File: src/rtl/ahb_bridge_arbiter_if.sv
`default_nettype none
// ============================================================================
// ahb_bridge_arbiter_if : two-master AHB-Lite request side plus muxed bridge port
// Revision: 1.0
// ============================================================================
interface ahb_bridge_arbiter_if #(
  parameter int ADDR_WIDTH = 32,
  parameter int DATA_WIDTH = 32
);
  logic                  HBUSREQ_M0, HBUSREQ_M1;
  logic [1:0]            HTRANS_M0,  HTRANS_M1;
  logic [ADDR_WIDTH-1:0] HADDR_M0,   HADDR_M1;
  logic                  HWRITE_M0,  HWRITE_M1;
  logic [2:0]            HSIZE_M0,   HSIZE_M1;
  logic [2:0]            HBURST_M0,  HBURST_M1;
  logic [DATA_WIDTH-1:0] HWDATA_M0,  HWDATA_M1;
  logic                  HGRANT_M0,  HGRANT_M1;
  logic                  HMASTER;
  logic                  HSEL;
  logic [1:0]            HTRANS;
  logic [ADDR_WIDTH-1:0] HADDR;
  logic                  HWRITE;
  logic [2:0]            HSIZE;
  logic [2:0]            HBURST;
  logic [DATA_WIDTH-1:0] HWDATA;
  logic                  HREADYIN;
  logic                  HREADYOUT;

  // Arbiter side
  modport slave (
    input  HBUSREQ_M0, HBUSREQ_M1, HTRANS_M0, HTRANS_M1, HADDR_M0, HADDR_M1,
           HWRITE_M0, HWRITE_M1, HSIZE_M0, HSIZE_M1, HBURST_M0, HBURST_M1,
           HWDATA_M0, HWDATA_M1, HREADYOUT,
    output HGRANT_M0, HGRANT_M1, HMASTER, HSEL, HTRANS, HADDR, HWRITE,
           HSIZE, HBURST, HWDATA, HREADYIN
  );

  // Masters and bridge side
  modport master (
    output HBUSREQ_M0, HBUSREQ_M1, HTRANS_M0, HTRANS_M1, HADDR_M0, HADDR_M1,
           HWRITE_M0, HWRITE_M1, HSIZE_M0, HSIZE_M1, HBURST_M0, HBURST_M1,
           HWDATA_M0, HWDATA_M1, HREADYOUT,
    input  HGRANT_M0, HGRANT_M1, HMASTER, HSEL, HTRANS, HADDR, HWRITE,
           HSIZE, HBURST, HWDATA, HREADYIN
  );
endinterface
`default_nettype wire

File: src/rtl/ahb_bridge_arbiter.sv
`default_nettype none
// ============================================================================
// ahb_bridge_arbiter : two-master AHB-Lite arbiter in front of the AHB-to-APB
// bridge; ARB_FIXED_PRIO_EN selects fixed master-0 priority over round-robin.
// Revision: 1.0
// ============================================================================
module ahb_bridge_arbiter #(
  parameter int ADDR_WIDTH     = 32,
  parameter int DATA_WIDTH     = 32,
  parameter int DEFAULT_MASTER = 0
) (
  input wire logic            HCLK,
  input wire logic            HRESET,
  ahb_bridge_arbiter_if.slave bus
);
  localparam logic c_DEF_MASTER = (DEFAULT_MASTER != 0);

  logic                  grant_q, grant_d;
  logic                  hmaster_q, hmaster_d;
  logic                  w_boundary;
  logic                  w_next_owner;
  logic [1:0]            w_trans;
  logic [ADDR_WIDTH-1:0] w_addr;
  logic                  w_write;
  logic [2:0]            w_size;
  logic [2:0]            w_burst;
  logic [DATA_WIDTH-1:0] w_wdata;

  always_comb begin
    w_trans = bus.HTRANS_M0;
    w_addr  = bus.HADDR_M0;
    w_write = bus.HWRITE_M0;
    w_size  = bus.HSIZE_M0;
    w_burst = bus.HBURST_M0;
    if (grant_q) begin
      w_trans = bus.HTRANS_M1;
      w_addr  = bus.HADDR_M1;
      w_write = bus.HWRITE_M1;
      w_size  = bus.HSIZE_M1;
      w_burst = bus.HBURST_M1;
    end
  end

  // Write data belongs to the data-phase owner, which lags the address owner.
  assign w_wdata = hmaster_q ? bus.HWDATA_M1 : bus.HWDATA_M0;

  // Only IDLE or a SINGLE NONSEQ can end an ownership; bursts run to completion.
  assign w_boundary = bus.HREADYOUT &&
                      ((w_trans == 2'b00) ||
                       ((w_trans == 2'b10) && (w_burst == 3'b000)));

  always_comb begin
    w_next_owner = c_DEF_MASTER;
`ifdef ARB_FIXED_PRIO_EN
    if (bus.HBUSREQ_M0)
      w_next_owner = 1'b0;
    else if (bus.HBUSREQ_M1)
      w_next_owner = 1'b1;
`else
    if (bus.HBUSREQ_M0 && bus.HBUSREQ_M1)
      w_next_owner = ~grant_q;
    else if (bus.HBUSREQ_M0)
      w_next_owner = 1'b0;
    else if (bus.HBUSREQ_M1)
      w_next_owner = 1'b1;
`endif
  end

  always_comb begin
    grant_d   = grant_q;
    hmaster_d = hmaster_q;
    if (w_boundary)
      grant_d = w_next_owner;
    if (bus.HREADYOUT)
      hmaster_d = grant_q;
  end

  always_ff @(posedge HCLK or posedge HRESET) begin
    if (HRESET) begin
      grant_q   <= c_DEF_MASTER;
      hmaster_q <= c_DEF_MASTER;
    end else begin
      grant_q   <= grant_d;
      hmaster_q <= hmaster_d;
    end
  end

  assign bus.HGRANT_M0 = ~grant_q;
  assign bus.HGRANT_M1 = grant_q;
  assign bus.HMASTER   = hmaster_q;
  assign bus.HSEL      = w_trans[1];
  assign bus.HTRANS    = w_trans;
  assign bus.HADDR     = w_addr;
  assign bus.HWRITE    = w_write;
  assign bus.HSIZE     = w_size;
  assign bus.HBURST    = w_burst;
  assign bus.HWDATA    = w_wdata;
  assign bus.HREADYIN  = bus.HREADYOUT;
endmodule
`default_nettype wire

File: src/flat_wrapper.sv
// flat-port wrapper written by rule: the top's interface ports become plain ports
module ahb_bridge_arbiter_flat 
#(
  parameter int ADDR_WIDTH     = 32,
  parameter int DATA_WIDTH     = 32,
  parameter int DEFAULT_MASTER = 0
)
  (HCLK, HRESET, bus_HBUSREQ_M0, bus_HBUSREQ_M1, bus_HTRANS_M0, bus_HTRANS_M1, bus_HADDR_M0, bus_HADDR_M1, bus_HWRITE_M0, bus_HWRITE_M1, bus_HSIZE_M0, bus_HSIZE_M1, bus_HBURST_M0, bus_HBURST_M1, bus_HWDATA_M0, bus_HWDATA_M1, bus_HREADYOUT, bus_HGRANT_M0, bus_HGRANT_M1, bus_HMASTER, bus_HSEL, bus_HTRANS, bus_HADDR, bus_HWRITE, bus_HSIZE, bus_HBURST, bus_HWDATA, bus_HREADYIN);
  ahb_bridge_arbiter_if #(.ADDR_WIDTH(ADDR_WIDTH), .DATA_WIDTH(DATA_WIDTH)) bus_i ();
  input wire logic HCLK;
  input wire logic HRESET;
  input wire logic [$bits(bus_i.HBUSREQ_M0)-1:0] bus_HBUSREQ_M0;
  input wire logic [$bits(bus_i.HBUSREQ_M1)-1:0] bus_HBUSREQ_M1;
  input wire logic [$bits(bus_i.HTRANS_M0)-1:0] bus_HTRANS_M0;
  input wire logic [$bits(bus_i.HTRANS_M1)-1:0] bus_HTRANS_M1;
  input wire logic [$bits(bus_i.HADDR_M0)-1:0] bus_HADDR_M0;
  input wire logic [$bits(bus_i.HADDR_M1)-1:0] bus_HADDR_M1;
  input wire logic [$bits(bus_i.HWRITE_M0)-1:0] bus_HWRITE_M0;
  input wire logic [$bits(bus_i.HWRITE_M1)-1:0] bus_HWRITE_M1;
  input wire logic [$bits(bus_i.HSIZE_M0)-1:0] bus_HSIZE_M0;
  input wire logic [$bits(bus_i.HSIZE_M1)-1:0] bus_HSIZE_M1;
  input wire logic [$bits(bus_i.HBURST_M0)-1:0] bus_HBURST_M0;
  input wire logic [$bits(bus_i.HBURST_M1)-1:0] bus_HBURST_M1;
  input wire logic [$bits(bus_i.HWDATA_M0)-1:0] bus_HWDATA_M0;
  input wire logic [$bits(bus_i.HWDATA_M1)-1:0] bus_HWDATA_M1;
  input wire logic [$bits(bus_i.HREADYOUT)-1:0] bus_HREADYOUT;
  output wire logic [$bits(bus_i.HGRANT_M0)-1:0] bus_HGRANT_M0;
  output wire logic [$bits(bus_i.HGRANT_M1)-1:0] bus_HGRANT_M1;
  output wire logic [$bits(bus_i.HMASTER)-1:0] bus_HMASTER;
  output wire logic [$bits(bus_i.HSEL)-1:0] bus_HSEL;
  output wire logic [$bits(bus_i.HTRANS)-1:0] bus_HTRANS;
  output wire logic [$bits(bus_i.HADDR)-1:0] bus_HADDR;
  output wire logic [$bits(bus_i.HWRITE)-1:0] bus_HWRITE;
  output wire logic [$bits(bus_i.HSIZE)-1:0] bus_HSIZE;
  output wire logic [$bits(bus_i.HBURST)-1:0] bus_HBURST;
  output wire logic [$bits(bus_i.HWDATA)-1:0] bus_HWDATA;
  output wire logic [$bits(bus_i.HREADYIN)-1:0] bus_HREADYIN;
  assign bus_i.HBUSREQ_M0 = bus_HBUSREQ_M0;
  assign bus_i.HBUSREQ_M1 = bus_HBUSREQ_M1;
  assign bus_i.HTRANS_M0 = bus_HTRANS_M0;
  assign bus_i.HTRANS_M1 = bus_HTRANS_M1;
  assign bus_i.HADDR_M0 = bus_HADDR_M0;
  assign bus_i.HADDR_M1 = bus_HADDR_M1;
  assign bus_i.HWRITE_M0 = bus_HWRITE_M0;
  assign bus_i.HWRITE_M1 = bus_HWRITE_M1;
  assign bus_i.HSIZE_M0 = bus_HSIZE_M0;
  assign bus_i.HSIZE_M1 = bus_HSIZE_M1;
  assign bus_i.HBURST_M0 = bus_HBURST_M0;
  assign bus_i.HBURST_M1 = bus_HBURST_M1;
  assign bus_i.HWDATA_M0 = bus_HWDATA_M0;
  assign bus_i.HWDATA_M1 = bus_HWDATA_M1;
  assign bus_i.HREADYOUT = bus_HREADYOUT;
  assign bus_HGRANT_M0 = bus_i.HGRANT_M0;
  assign bus_HGRANT_M1 = bus_i.HGRANT_M1;
  assign bus_HMASTER = bus_i.HMASTER;
  assign bus_HSEL = bus_i.HSEL;
  assign bus_HTRANS = bus_i.HTRANS;
  assign bus_HADDR = bus_i.HADDR;
  assign bus_HWRITE = bus_i.HWRITE;
  assign bus_HSIZE = bus_i.HSIZE;
  assign bus_HBURST = bus_i.HBURST;
  assign bus_HWDATA = bus_i.HWDATA;
  assign bus_HREADYIN = bus_i.HREADYIN;
  ahb_bridge_arbiter #(.ADDR_WIDTH(ADDR_WIDTH), .DATA_WIDTH(DATA_WIDTH), .DEFAULT_MASTER(DEFAULT_MASTER)) u_core (.HCLK(HCLK), .HRESET(HRESET), .bus(bus_i));
endmodule
File: config.mk
export PLATFORM = ihp-sg13g2
export DESIGN_NAME = ahb_bridge_arbiter_flat
export DESIGN_NICKNAME = d
export VERILOG_FILES = /design/src/rtl/ahb_bridge_arbiter_if.sv /design/src/rtl/ahb_bridge_arbiter.sv /design/src/flat_wrapper.sv
export SDC_FILE = /design/constraint.sdc
export NUM_CORES = 1
export LEC_CHECK = 0
export BUFFER_PORTS_ARGS = -buffer_cell sg13g2_buf_2
export CORE_ASPECT_RATIO = 0.8
export CORE_MARGIN = 17
export CORE_UTILIZATION = 29
export DETAILED_ROUTE_END_ITERATION = 16
export GPL_TIMING_DRIVEN = 0
export PLACE_DENSITY = 0.95
export SETUP_SLACK_MARGIN = 0.05
export SYNTH_ARGS = -nofsm -noshare
export SYNTH_HDL_FRONTEND = slang
export SYNTH_SLANG_ARGS = --single-unit
File: constraint.sdc
create_clock -name HCLK -period 2.05 [get_ports HCLK]
set_input_delay 0.205 -clock HCLK [delete_from_list [all_inputs] [get_ports HCLK]]
set_output_delay 0.205 -clock HCLK [all_outputs]
set_load 0.02 [all_outputs]
Yosys cells after proc, flatten, opt, wreduce, memory -nomap -nowiden:

Index checks and enable logic that the tools add are counted.

* register bits: 2
* input bits: 151
* word-level logic and storage cells: 19

* eq/ne operators: 1
* multiplexer cells: 9
* bitwise operators: 1
* reductions and logical operators: 6

Operator list (number)
* $mux W32: 2
* $mux W3: 2
* $mux W1: 4
* $logic_and A1 B1 Y1: 3
* $logic_not A3 Y1: 1
* $eq A2 B2 Y1 const B: 1
* $logic_not A2 Y1: 1
* $mux W2: 1
* $logic_or A1 B1 Y1: 1
* $not A1 Y1: 1

Depth between registers and ports, before layout:

Gate-level depths: netlist (run 1).

* depth in word-level cells: 5
* depth in mapped cells: 5

Worst setup path after synthesis (run 1):

No wires, ideal clock.

* path type: register -> register
* from: register u_core.grant_q, in the netlist u_core.bus.HGRANT_M1
* to: register u_core.grant_q, in the netlist u_core.bus.HGRANT_M1
* arrival: 919 ps
* required time: 1912 ps
* slack: 993 ps
* cell stages (with the launch flop): 6
* buffers on the path: 1
* period minus slack after synthesis: 1057 ps
* cell sequence: dfrbpq_1 > buf_8 > mux2_1 > or2_1 > a21o_1 > a221oi_1

* word-level cells in the longest chain between the ends: 5
* elaborated cells on any way between the ends: 10
* those cells by class: 1 x eq/ne; 3 x mux; 1 x bitwise; 5 x reduce/logical

RTL lines
* start, declared: line ahb_bridge_arbiter.sv:18 `logic grant_q, grant_d;`
* start signal, assigned: line ahb_bridge_arbiter.sv:80 `grant_q <= c_DEF_MASTER;`
* start signal, assigned: line ahb_bridge_arbiter.sv:83 `grant_q <= grant_d;`
* $mux W2 (*): line ahb_bridge_arbiter.sv:35 `if (grant_q) begin`
* named net bus_HTRANS[0]: line flat_wrapper.sv:31 `output wire logic [$bits(bus_i.HTRANS)-1:0] bus_HTRANS;`
* $eq A2 B2 Y1: line ahb_bridge_arbiter.sv:50 `((w_trans == 2'b10) && (w_burst == 3'b000)));`
* $logic_and A1 B1 Y1: line ahb_bridge_arbiter.sv:50
* $logic_or A1 B1 Y1 (*): line ahb_bridge_arbiter.sv:49 `((w_trans == 2'b00) ||`
* $logic_and A1 B1 Y1 (*): line ahb_bridge_arbiter.sv:48 `assign w_boundary = bus.HREADYOUT &&`

Mark *: on every way through the listed nets, which the timed path passes. The rest lies on a longest branch.
A chain may end at the register's enable or synchronous reset.

Final worst setup path (run 1):

* from: register u_core.grant_q, in the netlist u_core.bus.HGRANT_M1
* to: output bus_HADDR[23]

* word-level cells in the longest chain between the ends: 1

RTL lines
* $mux W32: line ahb_bridge_arbiter.sv:35
* end, declared: line flat_wrapper.sv:32 `output wire logic [$bits(bus_i.HADDR)-1:0] bus_HADDR;`

Every way passes these cells.

==> metrics.cfg, run 1 <==
[clocking]
h_tree_lvls = 1
cts_tree = built
cts-root-to-sink-buffers = 2
postCtsSetupRepairBufs = 0
tritoncts.num_buffers = 3
clkSlewWorstSetupHoldPaths_ns = 0.02
cts.root.buffer_cell = sg13g2_buf_4
cts_resized = 0
clock_latency_late_sink_ns = 0.15
cts.sinks = 2
cts_hold_buffers = 0

[cells_and_area]
post_route_cells_drive_above_1_share = 0.6862
insertedDiodeCount = 0
areaGrowthSynthToFinish_pct = 130.7
area_occupied_by_registers_um2 = 97.98
final.fill_count = 267
multi_input_comb_area_um2 = 1441
final_net_count = 494

[worst_setup_path]
worstSetupStartpoint = u_core.bus.HGRANT_M1
critical_path.endpoint = bus_HADDR[23]
timing_worst_setup_path_type = flop to output port
cp_data_required_time_ns = 1.85
worst_r2r_endpoint = u_core.bus.HGRANT_M1
worstRegToRegCells = 6
reg2reg_slack_ns = 0.89
crit_arrival_ns = 1.28
startpoint_type = flop
setup.worst_path.end_class = output port
cp_max_fo = 8
r2r-start = u_core.bus.HGRANT_M1

[global_routing]
grt_remaining_overflow = 0
grt_start_max_net_pins = 9
grt_pass1_wl_um = 13560
grt_antenna_before_repair = 0
gr_util_all_layers = 0.1037
via_count_of_the_first_global_routing_pass = 1675

[floorplanning]
die_width_um = 118.6
tapcell.inserted = 0
die_h_um = 101.7
fp.coreArea_um2 = 5398
fp.dieArea_um2 = 12060
floorplan.initialDensity = 0.3076
rows = 17
io-pin-count = 229

[synthesis]
synth.distinct_cells = 14
synth_ff_type = sg13g2_dfrbpq_1
post-synth-top-count-cell = sg13g2_mux2_1
synth_sequential_area_ratio = 0.05902
synth.largest_area_cell = sg13g2_mux2_1
netlist_top_cells_area = sg13g2_mux2_1 (80%), sg13g2_dfrbpq_1 (5.9%), sg13g2_buf_1 (3.5%), sg13g2_buf_8 (1.4%), sg13g2_inv_1 (1.3%)
synth_warnings = 1
synthesis.area_um2 = 1660
ys_top_cells_by_count = sg13g2_mux2_1 (73), sg13g2_buf_1 (8), sg13g2_inv_1 (4), sg13g2_nand2_1 (3)
yosys_register_bits = 2
avgSynthCellArea_um2 = 16.28
synthesis.nets = 253
yosys.area.top_type_share = 0.7978
syn-instance-count = 102

[sta]
hold_viol_final = 0
fmax_mhz = 674.0
setup_viol = 0
max-slew-margin-rel = 0.9080
max_slew.worst_pin.slew_ns = 0.2307
final-max-slew-violation-count = 0
post-route-min-period_ns = 1.484
drv_fanout = 0
finalClockSkew_ns = 0.00005028
timing.final.crit_share = 0.7238
sum_of_negative_setup_slack_ns = 0
rsz0062_at_grt = false
worst_hold_margin_ns = 0.2417

[pwr]
power_density_nw_per_um2 = 219.1
max_ir_drop_vdd_mv = 6.284
leakagePower_uw = 0.1352

[drt]
routed_via_density = 4.604
per_cell_routed_wire_length_um = 29.31
dr.first_iter.drc_count = 52
remaining_drc_errors = 0
ant_nets = 0
vias = 1570
route.final.wire_length_um = 9995
number_of_detailed_routing_iterations_run_before_antenna_repair = 4

[min_path]
worst_hold_path_depth = 3
class_of_the_tightest_hold_or_removal_check = primary input to flop

[run_status]
run_status = completed

[place]
port-buffer-count = 228
gp_congestion = 0.6076
detailed_place_hpwl_um = 9381

[job]
maxCapViolCount = 0

## metal layers
layer / track usage / wire length, µm
Metal4: 0 / 79
Metal3: 0.1426 / 3805
Metal5: 0 / 0
Metal2: 0.2895 / 6109
## final cells by class
class                           instances  share of cell area
Inverter                                4            0.005685
Timing Repair Buffer                  236              0.5552
Sequential cell                         2             0.02558
Buffer                                 11             0.02605
Multi-Input combinational cell         85              0.3761
Clock buffer                            3             0.01137
## cells by family (layout without fill, tap and decap cells)
| family | count (synthesis) | in the layout | share of synthesized area |
|---|---|---|---|
| mux | 73 | 73 | 0.7978 |
| buf+inv | 15 | 254 | 0.07322 |
| simple gates | 8 | 8 | 0.04262 |
| compound gates | 4 | 4 | 0.02732 |
| flops | 2 | 2 | 0.05902 |
## registers in the layout, indices dropped and copies added (netlist names)
register              cells
u_core.bus.HGRANT_M1      1
u_core.bus.HMASTER        1
## per-stage QoR
step           total power (µW)  utilization  cells  cell area [µm²]  worst slack (ns)
2_1_floorplan             465.4            -    102             1660            0.9933
3_3_place_gp              745.4       0.6908    330             3729            0.9339
3_5_place_dp              771.7       0.7015    338             3787            0.7361
4_1_cts                   842.8       0.7096    341             3830            0.5689
5_1_grt                   884.3       0.7096    341             3830            0.4850
6_report                  839.2       0.7096    341             3830            0.5663
## worst max-delay path: stages (launching register included)
cell and delay, ns:
sg13g2_dfrbpq_1 0.19, sg13g2_buf_8 0.08, sg13g2_buf_1 0.16, sg13g2_buf_1 0.15
sg13g2_buf_1 0.22, sg13g2_mux2_1 0.22, sg13g2_buf_2 0.10
## placed cells by master (no fill, tap or decap)
| master | n |
|---|---|
| sg13g2_buf_2 | 230 |
| sg13g2_mux2_1 | 73 |
| sg13g2_buf_1 | 16 |
| sg13g2_inv_1 | 4 |
| sg13g2_nand2_1 | 3 |
| sg13g2_buf_4 | 3 |
| sg13g2_nor3_1 | 2 |
| sg13g2_o21ai_1 | 2 |
| sg13g2_dfrbpq_1 | 2 |
| sg13g2_buf_8 | 1 |
| sg13g2_nand2b_1 | 1 |
| sg13g2_or3_1 | 1 |
| sg13g2_or2_1 | 1 |
| sg13g2_a21o_1 | 1 |
| sg13g2_a221oi_1 | 1 |
## worst min-delay path by stage
stage / startpoint / end
after floorplan: bus_HBUSREQ_M1 / u_core.bus.HGRANT_M1
after global placement: bus_HBUSREQ_M1 / u_core.bus.HGRANT_M1
after detailed placement: bus_HBUSREQ_M1 / u_core.bus.HGRANT_M1
after CTS: bus_HBUSREQ_M1 / u_core.bus.HGRANT_M1
after global routing: bus_HBUSREQ_M1 / u_core.bus.HGRANT_M1
final: bus_HBUSREQ_M1 / u_core.bus.HGRANT_M1
## power by group
group,switching (µW),total [µW],internal [µW]
Combinational,330,706,376
Sequential,2.95,65.6,62.7
Clock,15.0,67.9,52.9
Total,347,839,492
(Power assumes the default switching activity.)
==> run 2, diff against run 1 <==
Settings changed: CORE_UTILIZATION 29 to 24, PLACE_DENSITY 0.95 to 0.85.
Clock period 2.05 ns to 1.2 ns, I/O delays scaled along.
==> run 2 against run 1 <==
Setup slack lost 0.46 ns; critical path depth decreased by 1; die area up 14%; final area is 3.9% higher; clock power increased by 68%.
==> metrics.cfg, run 2 (same netlist as run 1, synthesis figures left out) <==
[run_status]
run_status = completed

[clocking]
tritoncts.num_buffers = 3  ; unchanged
cts_tree = built
cts.root.buffer_cell = sg13g2_buf_4
clkSlewWorstSetupHoldPaths_ns = 0.02  ; about the same
cts_hold_buffers = 0  ; unchanged
cts.sinks = 2  ; unchanged
h_tree_lvls = 1  ; unchanged
clock_latency_late_sink_ns = 0.15  ; about the same
cts-root-to-sink-buffers = 2  ; unchanged

[place]
gp_congestion = 0.6007  ; -1.1%
place_worst_setup_slack_ns = -0.03477  ; -0.7708 ns
detailed_place_hpwl_um = 8824  ; -5.9%
dp_cells = 338  ; unchanged
place_area_um2 = 3787  ; unchanged
port-buffer-count = 228  ; unchanged

[floorplanning]
io-pin-count = 229  ; unchanged
die_h_um = 108.4  ; +6.6%
die_width_um = 127.0  ; +7.1%
rows = 19  ; +2
floorplan.initialDensity = 0.2495  ; -0.05804
tapcell.inserted = 0  ; unchanged
fp.dieArea_um2 = 13760  ; +14%
fp.coreArea_um2 = 6653  ; +23%

[cells_and_area]
final.fill_count = 375  ; +40%
final_common_cell = sg13g2_buf_2
post_route_cells_drive_above_1_share = 0.7273  ; +0.04106
stdcell_count = 341  ; unchanged
final_net_count = 494  ; unchanged
multi_input_comb_area_um2 = 1441  ; unchanged
area_occupied_by_registers_um2 = 99.79  ; +1.9%
layout_common_cells = sg13g2_buf_2 (232), sg13g2_mux2_1 (73), sg13g2_buf_8 (8)
areaGrowthSynthToFinish_pct = 139.7
insertedDiodeCount = 0  ; unchanged
finish.instance_area_um2 = 3979  ; +3.9%

[sta]
timing.final.crit_share = 0.9115
post-route-min-period_ns = 1.094
max_slew.worst_pin.slew_ns = 0.1569  ; -0.07379 ns
fmax_mhz = 914.3
setup_viol = 0  ; unchanged
worst_slack_ns = 0.1063  ; -0.4600 ns
finalClockSkew_ns = 0.0001081  ; +0.00005779 ns
drv_fanout = 0  ; unchanged
rsz0062_at_grt = false
hold_viol_final = 0  ; unchanged
max-slew-margin-rel = 0.9374  ; +0.02943
final-max-slew-violation-count = 0  ; unchanged
worst_hold_margin_ns = 0.1681  ; -0.07360 ns

[global_routing]
grt_start_max_net_pins = 9  ; unchanged
metal2_usage = 0.2270  ; -0.06243
via_count_of_the_first_global_routing_pass = 1699  ; +1.4%
gr-usage-metal3 = 0.1293  ; -0.01323
busiest_layer = Metal2
metal4_track_demand_over_resource = 0  ; unchanged
grt_pass1_wl_um = 13280  ; -2.1%
grt_antenna_before_repair = 0  ; unchanged
grt_remaining_overflow = 0  ; unchanged
gr_util_all_layers = 0.08660  ; -0.01708

[worst_setup_path]
cp_max_fo = 8  ; unchanged
crit_arrival_ns = 0.97  ; -0.31 ns
crit_chain = buf_2, buf_2, buf_2, mux2_1, buf_2
cp_data_required_time_ns = 1.08  ; -0.77 ns
timing_worst_setup_path_type = flop to output port
critPathSlowestCell = sg13g2_mux2_1
max_stage_delay_on_crit_path_ns = 0.19  ; -0.03 ns
path_common_cell = sg13g2_buf_2
reg2reg_slack_ns = 0.20  ; -0.69 ns
startpoint_type = flop
setup.worst_path.end_class = output port

[drt]
ant_nets = 0  ; unchanged
number_of_detailed_routing_iterations_run_before_antenna_repair = 5  ; +1
routed_via_density = 4.378  ; -4.9%
route.final.wire_length_um = 9527  ; -4.7%
remaining_drc_errors = 0  ; unchanged
vias = 1493  ; -4.9%
per_cell_routed_wire_length_um = 27.94  ; -4.7%
dr.first_iter.drc_count = 44  ; -15%

[job]
maxCapViolCount = 0  ; unchanged

[pwr]
share_clk_of_total_power = 0.075  ; -0.006
leakagePower_uw = 0.2038  ; +51%
power_switching_uw = 589.7  ; +70%
combinationalPowerShare = 0.850  ; +0.009
p_int_uw = 921.3  ; +87%
power_switching_share = 0.3902  ; -0.02381
power_density_nw_per_um2 = 379.8  ; +73%
power.share.sequential = 0.075  ; -0.003
max_ir_drop_vdd_mv = 4.715  ; -25%

[min_path]
class_of_the_tightest_hold_or_removal_check = primary input to flop

==> run 2: cell types whose count changed in the layout (fill, tap and decap cells not counted) <==
cell,delta
sg13g2_buf_1,-13
sg13g2_buf_8,+7
sg13g2_buf_4,+4
sg13g2_buf_2,+2
sg13g2_dfrbpq_1,-1
sg13g2_dfrbpq_2,+1
==> run 2: final timing paths <==
check,to,start,depth (start not counted)
worst max register to register,u_core.bus.HGRANT_M1,u_core.bus.HGRANT_M1,6
max in group asynchronous,u_core.bus.HMASTER,HRESET,2
worst min-delay path,u_core.bus.HGRANT_M1,bus_HBUSREQ_M1,3
min in group asynchronous,u_core.bus.HGRANT_M1,HRESET,2
worst max-delay path,bus_HWDATA[18],u_core.bus.HMASTER,5
worst min register to register,u_core.bus.HGRANT_M1,u_core.bus.HGRANT_M1,4
==> run 2: repair_timing <==
item | CTS | global route
resized for setup | 20 | 9
setup buffers | 0 | 0
endpoints found under the setup margin | 54 | 36
pin swaps | 0 | 1
hold endpoints to repair | 0 | 0
==> run 2: critical path: cells and delay by family (launching register included) <==
family | cells | cell delay (ns)
buf+inv | 4 | 0.46
flops | 1 | 0.18
mux | 1 | 0.19
==> run 2: final cells by class <==
class	instances	area share
repair buffers	236	0.5581
multi-input cells	85	0.3621
plain buffers	11	0.03830
flip-flops and latches	2	0.02508
clock buffers	3	0.01094
inverters	4	0.005472
==> run 2: metrics by stage <==
stage | setup TNS, ns | total power [µW] | utilization
2_1_floorplan | 0 | 795.0 | -
3_5_place_dp | -0.3807 | 1311 | 0.5691
5_1_grt | 0 | 1598 | 0.5980
3_3_place_gp | 0 | 1272 | 0.5604
6_report | 0 | 1511 | 0.5980
4_1_cts | 0 | 1480 | 0.5871
==> run 2: power groups by stage <==
stage	Combinational, µW	Clock [µW]	Sequential [µW]
6_report	1280	114	113
5_1_grt	1360	123	114
4_1_cts	1250	116	112
3_5_place_dp	1200	0	113
3_3_place_gp	1160	0	112
2_1_floorplan	676	0	119
==> run 2: routing by layer <==
metal	up-vias	wire length, µm
Metal1	856	-
Metal5	-	0
Metal2	629	5584
Metal3	8	3922
Metal4	0	20
==> run 3, diff against run 2 <==
Clock period 1.2 ns to 0.95 ns, I/O delays scaled along.
==> run 3 against run 2 <==
The run now ends with setup timing unresolved; global-route usage is 1.5 points higher; clock power is 44% higher; sequential cell count is the same; critical path depth is 2 higher; hold slack got worse by 0.023 ns; combinational power is 95% higher; die area unchanged; power increased by 86%; core utilization rose by 18 points; critical path type unchanged; setup slack got worse by 0.22 ns; largest cell class unchanged; via count increased by 14%; sequential share of layout area down 0.55 points.
==> metrics.cfg, run 3 (same netlist as run 1, synthesis figures left out) <==
[sta]
worst_slack_ns = -0.1125  ; -0.2188 ns
sum_of_negative_setup_slack_ns = -3.511  ; -3.511 ns
timing.final.crit_share = 1.118
fmax_mhz = 941.2
finalClockSkew_ns = 0.004122  ; +0.004014 ns
setup_viol = 52  ; +52
max-slew-margin-rel = 0.9422  ; +0.004732
hold_viol_final = 0  ; unchanged
drv_fanout = 0  ; unchanged
worst_hold_margin_ns = 0.1452  ; -0.02295 ns
post-route-min-period_ns = 1.063
max_slew.worst_pin.slew_ns = 0.1450  ; -0.01187 ns
rsz0062_at_grt = true
final-max-slew-violation-count = 0  ; unchanged

[drt]
route.final.wire_length_um = 11440  ; +20%
remaining_drc_errors = 0  ; unchanged
ant_nets = 0  ; unchanged
routed_via_density = 4.720  ; +7.8%
dr.first_iter.drc_count = 101  ; +130%
vias = 1704  ; +14%
number_of_detailed_routing_iterations_run_before_antenna_repair = 4  ; -1
per_cell_routed_wire_length_um = 31.69  ; +13%

[pwr]
power_switching_uw = 929.4  ; +58%
power.share.sequential = 0.052  ; -0.023
combinationalPowerShare = 0.889  ; +0.039
power_density_nw_per_um2 = 540.2  ; +42%
share_clk_of_total_power = 0.058  ; -0.017
p_int_uw = 1880  ; +100%
leakagePower_uw = 0.1742  ; -15%
max_ir_drop_vdd_mv = 2.990  ; -37%
power_switching_share = 0.3307  ; -0.05946

[worst_setup_path]
path_common_cell = sg13g2_buf_16
timing_worst_setup_path_type = flop to output port
critical_path.top_delay_family = buffers and inverters
startpoint_type = flop
cp_data_required_time_ns = 0.85  ; -0.23 ns
r2r-start = u_core.bus.HGRANT_M1
critPathSlowestCell = sg13g2_dfrbpq_2
crit_chain = buf_8, buf_16, buf_2, buf_16, buf_16, mux2_1, buf_8
worstSetupStartpoint = u_core.bus.HGRANT_M1
setup.worst_path.end_class = output port
cp_max_fo = 8  ; unchanged
crit_arrival_ns = 0.97  ; about the same
critical_path_buffer_and_inverter_count = 6  ; +2
max_stage_delay_on_crit_path_ns = 0.19  ; about the same

[clocking]
cts_tree = built
h_tree_lvls = 1  ; unchanged
clock_latency_late_sink_ns = 0.15  ; about the same
cts.root.buffer_cell = sg13g2_buf_4
cts-root-to-sink-buffers = 2  ; unchanged
cts.sinks = 2  ; unchanged
tritoncts.num_buffers = 3  ; unchanged
clkSlewWorstSetupHoldPaths_ns = 0.02  ; about the same
cts_hold_buffers = 0  ; unchanged

[place]
place_area_um2 = 3792  ; +0.14%
detailed_place_hpwl_um = 8985  ; +1.8%
gp_congestion = 0.6102  ; +1.6%
port-buffer-count = 228  ; unchanged
place_worst_setup_slack_ns = -0.2528  ; -0.2180 ns

[cells_and_area]
fin_util = 0.7818  ; +0.1838
post_route_cells_drive_above_1_share = 0.7313  ; +0.004029
final.fill_count = 259  ; -31%
insertedDiodeCount = 0  ; unchanged
finish.instance_area_um2 = 5202  ; +31%
layout_common_cells = sg13g2_buf_2 (194), sg13g2_mux2_1 (69), sg13g2_buf_8 (44)
final_net_count = 513  ; +3.8%
final_common_cell = sg13g2_buf_2
areaGrowthSynthToFinish_pct = 213.3

[floorplanning]
fp.dieArea_um2 = 13760  ; unchanged
fp.coreArea_um2 = 6653  ; unchanged
die_h_um = 108.4  ; unchanged
die_width_um = 127.0  ; unchanged
io-pin-count = 229  ; unchanged
floorplan.initialDensity = 0.2495  ; unchanged
rows = 19  ; unchanged
tapcell.inserted = 0  ; unchanged

[min_path]
hold_path_startpoint = bus_HBUSREQ_M1
class_of_the_tightest_hold_or_removal_check = primary input to flop

[global_routing]
gr_util_all_layers = 0.1020  ; +0.01540
via_count_of_the_first_global_routing_pass = 1803  ; +6.1%
grt_antenna_before_repair = 0  ; unchanged
grt_start_max_net_pins = 9  ; unchanged
grt_remaining_overflow = 0  ; unchanged
grt_pass1_wl_um = 15210  ; +14%

[run_status]
run_status = finished, violations left
violations_in_the_final_reports = setup timing

[job]
maxCapViolCount = 0  ; unchanged

run 3: cell types whose count changed in the layout (fill, tap and decap cells not counted), sizes merged:
cell	previous run	this run
buf	250	270
run 3: worst register-to-register path, stage delays in order (launching register included):
cell,delay [ns]
sg13g2_dfrbpq_2,0.19
sg13g2_buf_8,0.08
sg13g2_buf_16,0.06
sg13g2_mux2_2,0.17
sg13g2_or2_1,0.12
sg13g2_a21o_1,0.11
sg13g2_a221oi_1,0.17
run 3: worst paths after layout:
| kind | end | slack [ns] | cells after the start |
|---|---|---|---|
| worst min register to register | u_core.bus.HGRANT_M1 | 0.58 | 5 |
| worst max-delay path | bus_HADDR[25] | -0.11 | 7 |
| worst min-delay path | u_core.bus.HGRANT_M1 | 0.15 | 3 |
| max in group asynchronous | u_core.bus.HGRANT_M1 | 0.76 | 2 |
| worst max register to register | u_core.bus.HGRANT_M1 | -0.09 | 6 |
| min in group asynchronous | u_core.bus.HMASTER | 0.17 | 2 |
run 3: power by group through the flow:
stage / Sequential [µW] / Clock [µW] / Combinational [µW]
after floorplan: 152 / 0 / 857
after global placement: 143 / 0 / 1470
after detailed placement: 144 / 0 / 1520
after CTS: 146 / 163 / 2250
after global routing: 148 / 170 / 2600
final: 147 / 164 / 2500
run 3: routing by layer:
metal | global-route usage | routed length [µm]
Metal2 | 0.2746 | 6734
Metal3 | 0.1417 | 4425
Metal4 | 0.006325 | 280
Metal5 | 0 | 0
run 3: area by class of cell:
type	count	area (µm²)	share of cell area
buffer	9	290.3	0.05581
clock buffer	4	50.80	0.009766
inverter	4	21.77	0.004186
multi-input combinational	85	1455	0.2797
sequential	2	101.6	0.01953
timing repair buffer	257	3282	0.6310
run 3: timing repair:
action                                  CTS  global route
pin swaps                                 2             2
gates resized for setup                  84            25
endpoints found under the setup margin   69            68
setup buffers                             8            13
run 3: through the flow:
step | instances | total power [µW]
5_1_grt | 361 | 2917
3_3_place_gp | 330 | 1616
3_5_place_dp | 338 | 1666
6_report | 361 | 2810
2_1_floorplan | 102 | 1009
4_1_cts | 350 | 2562
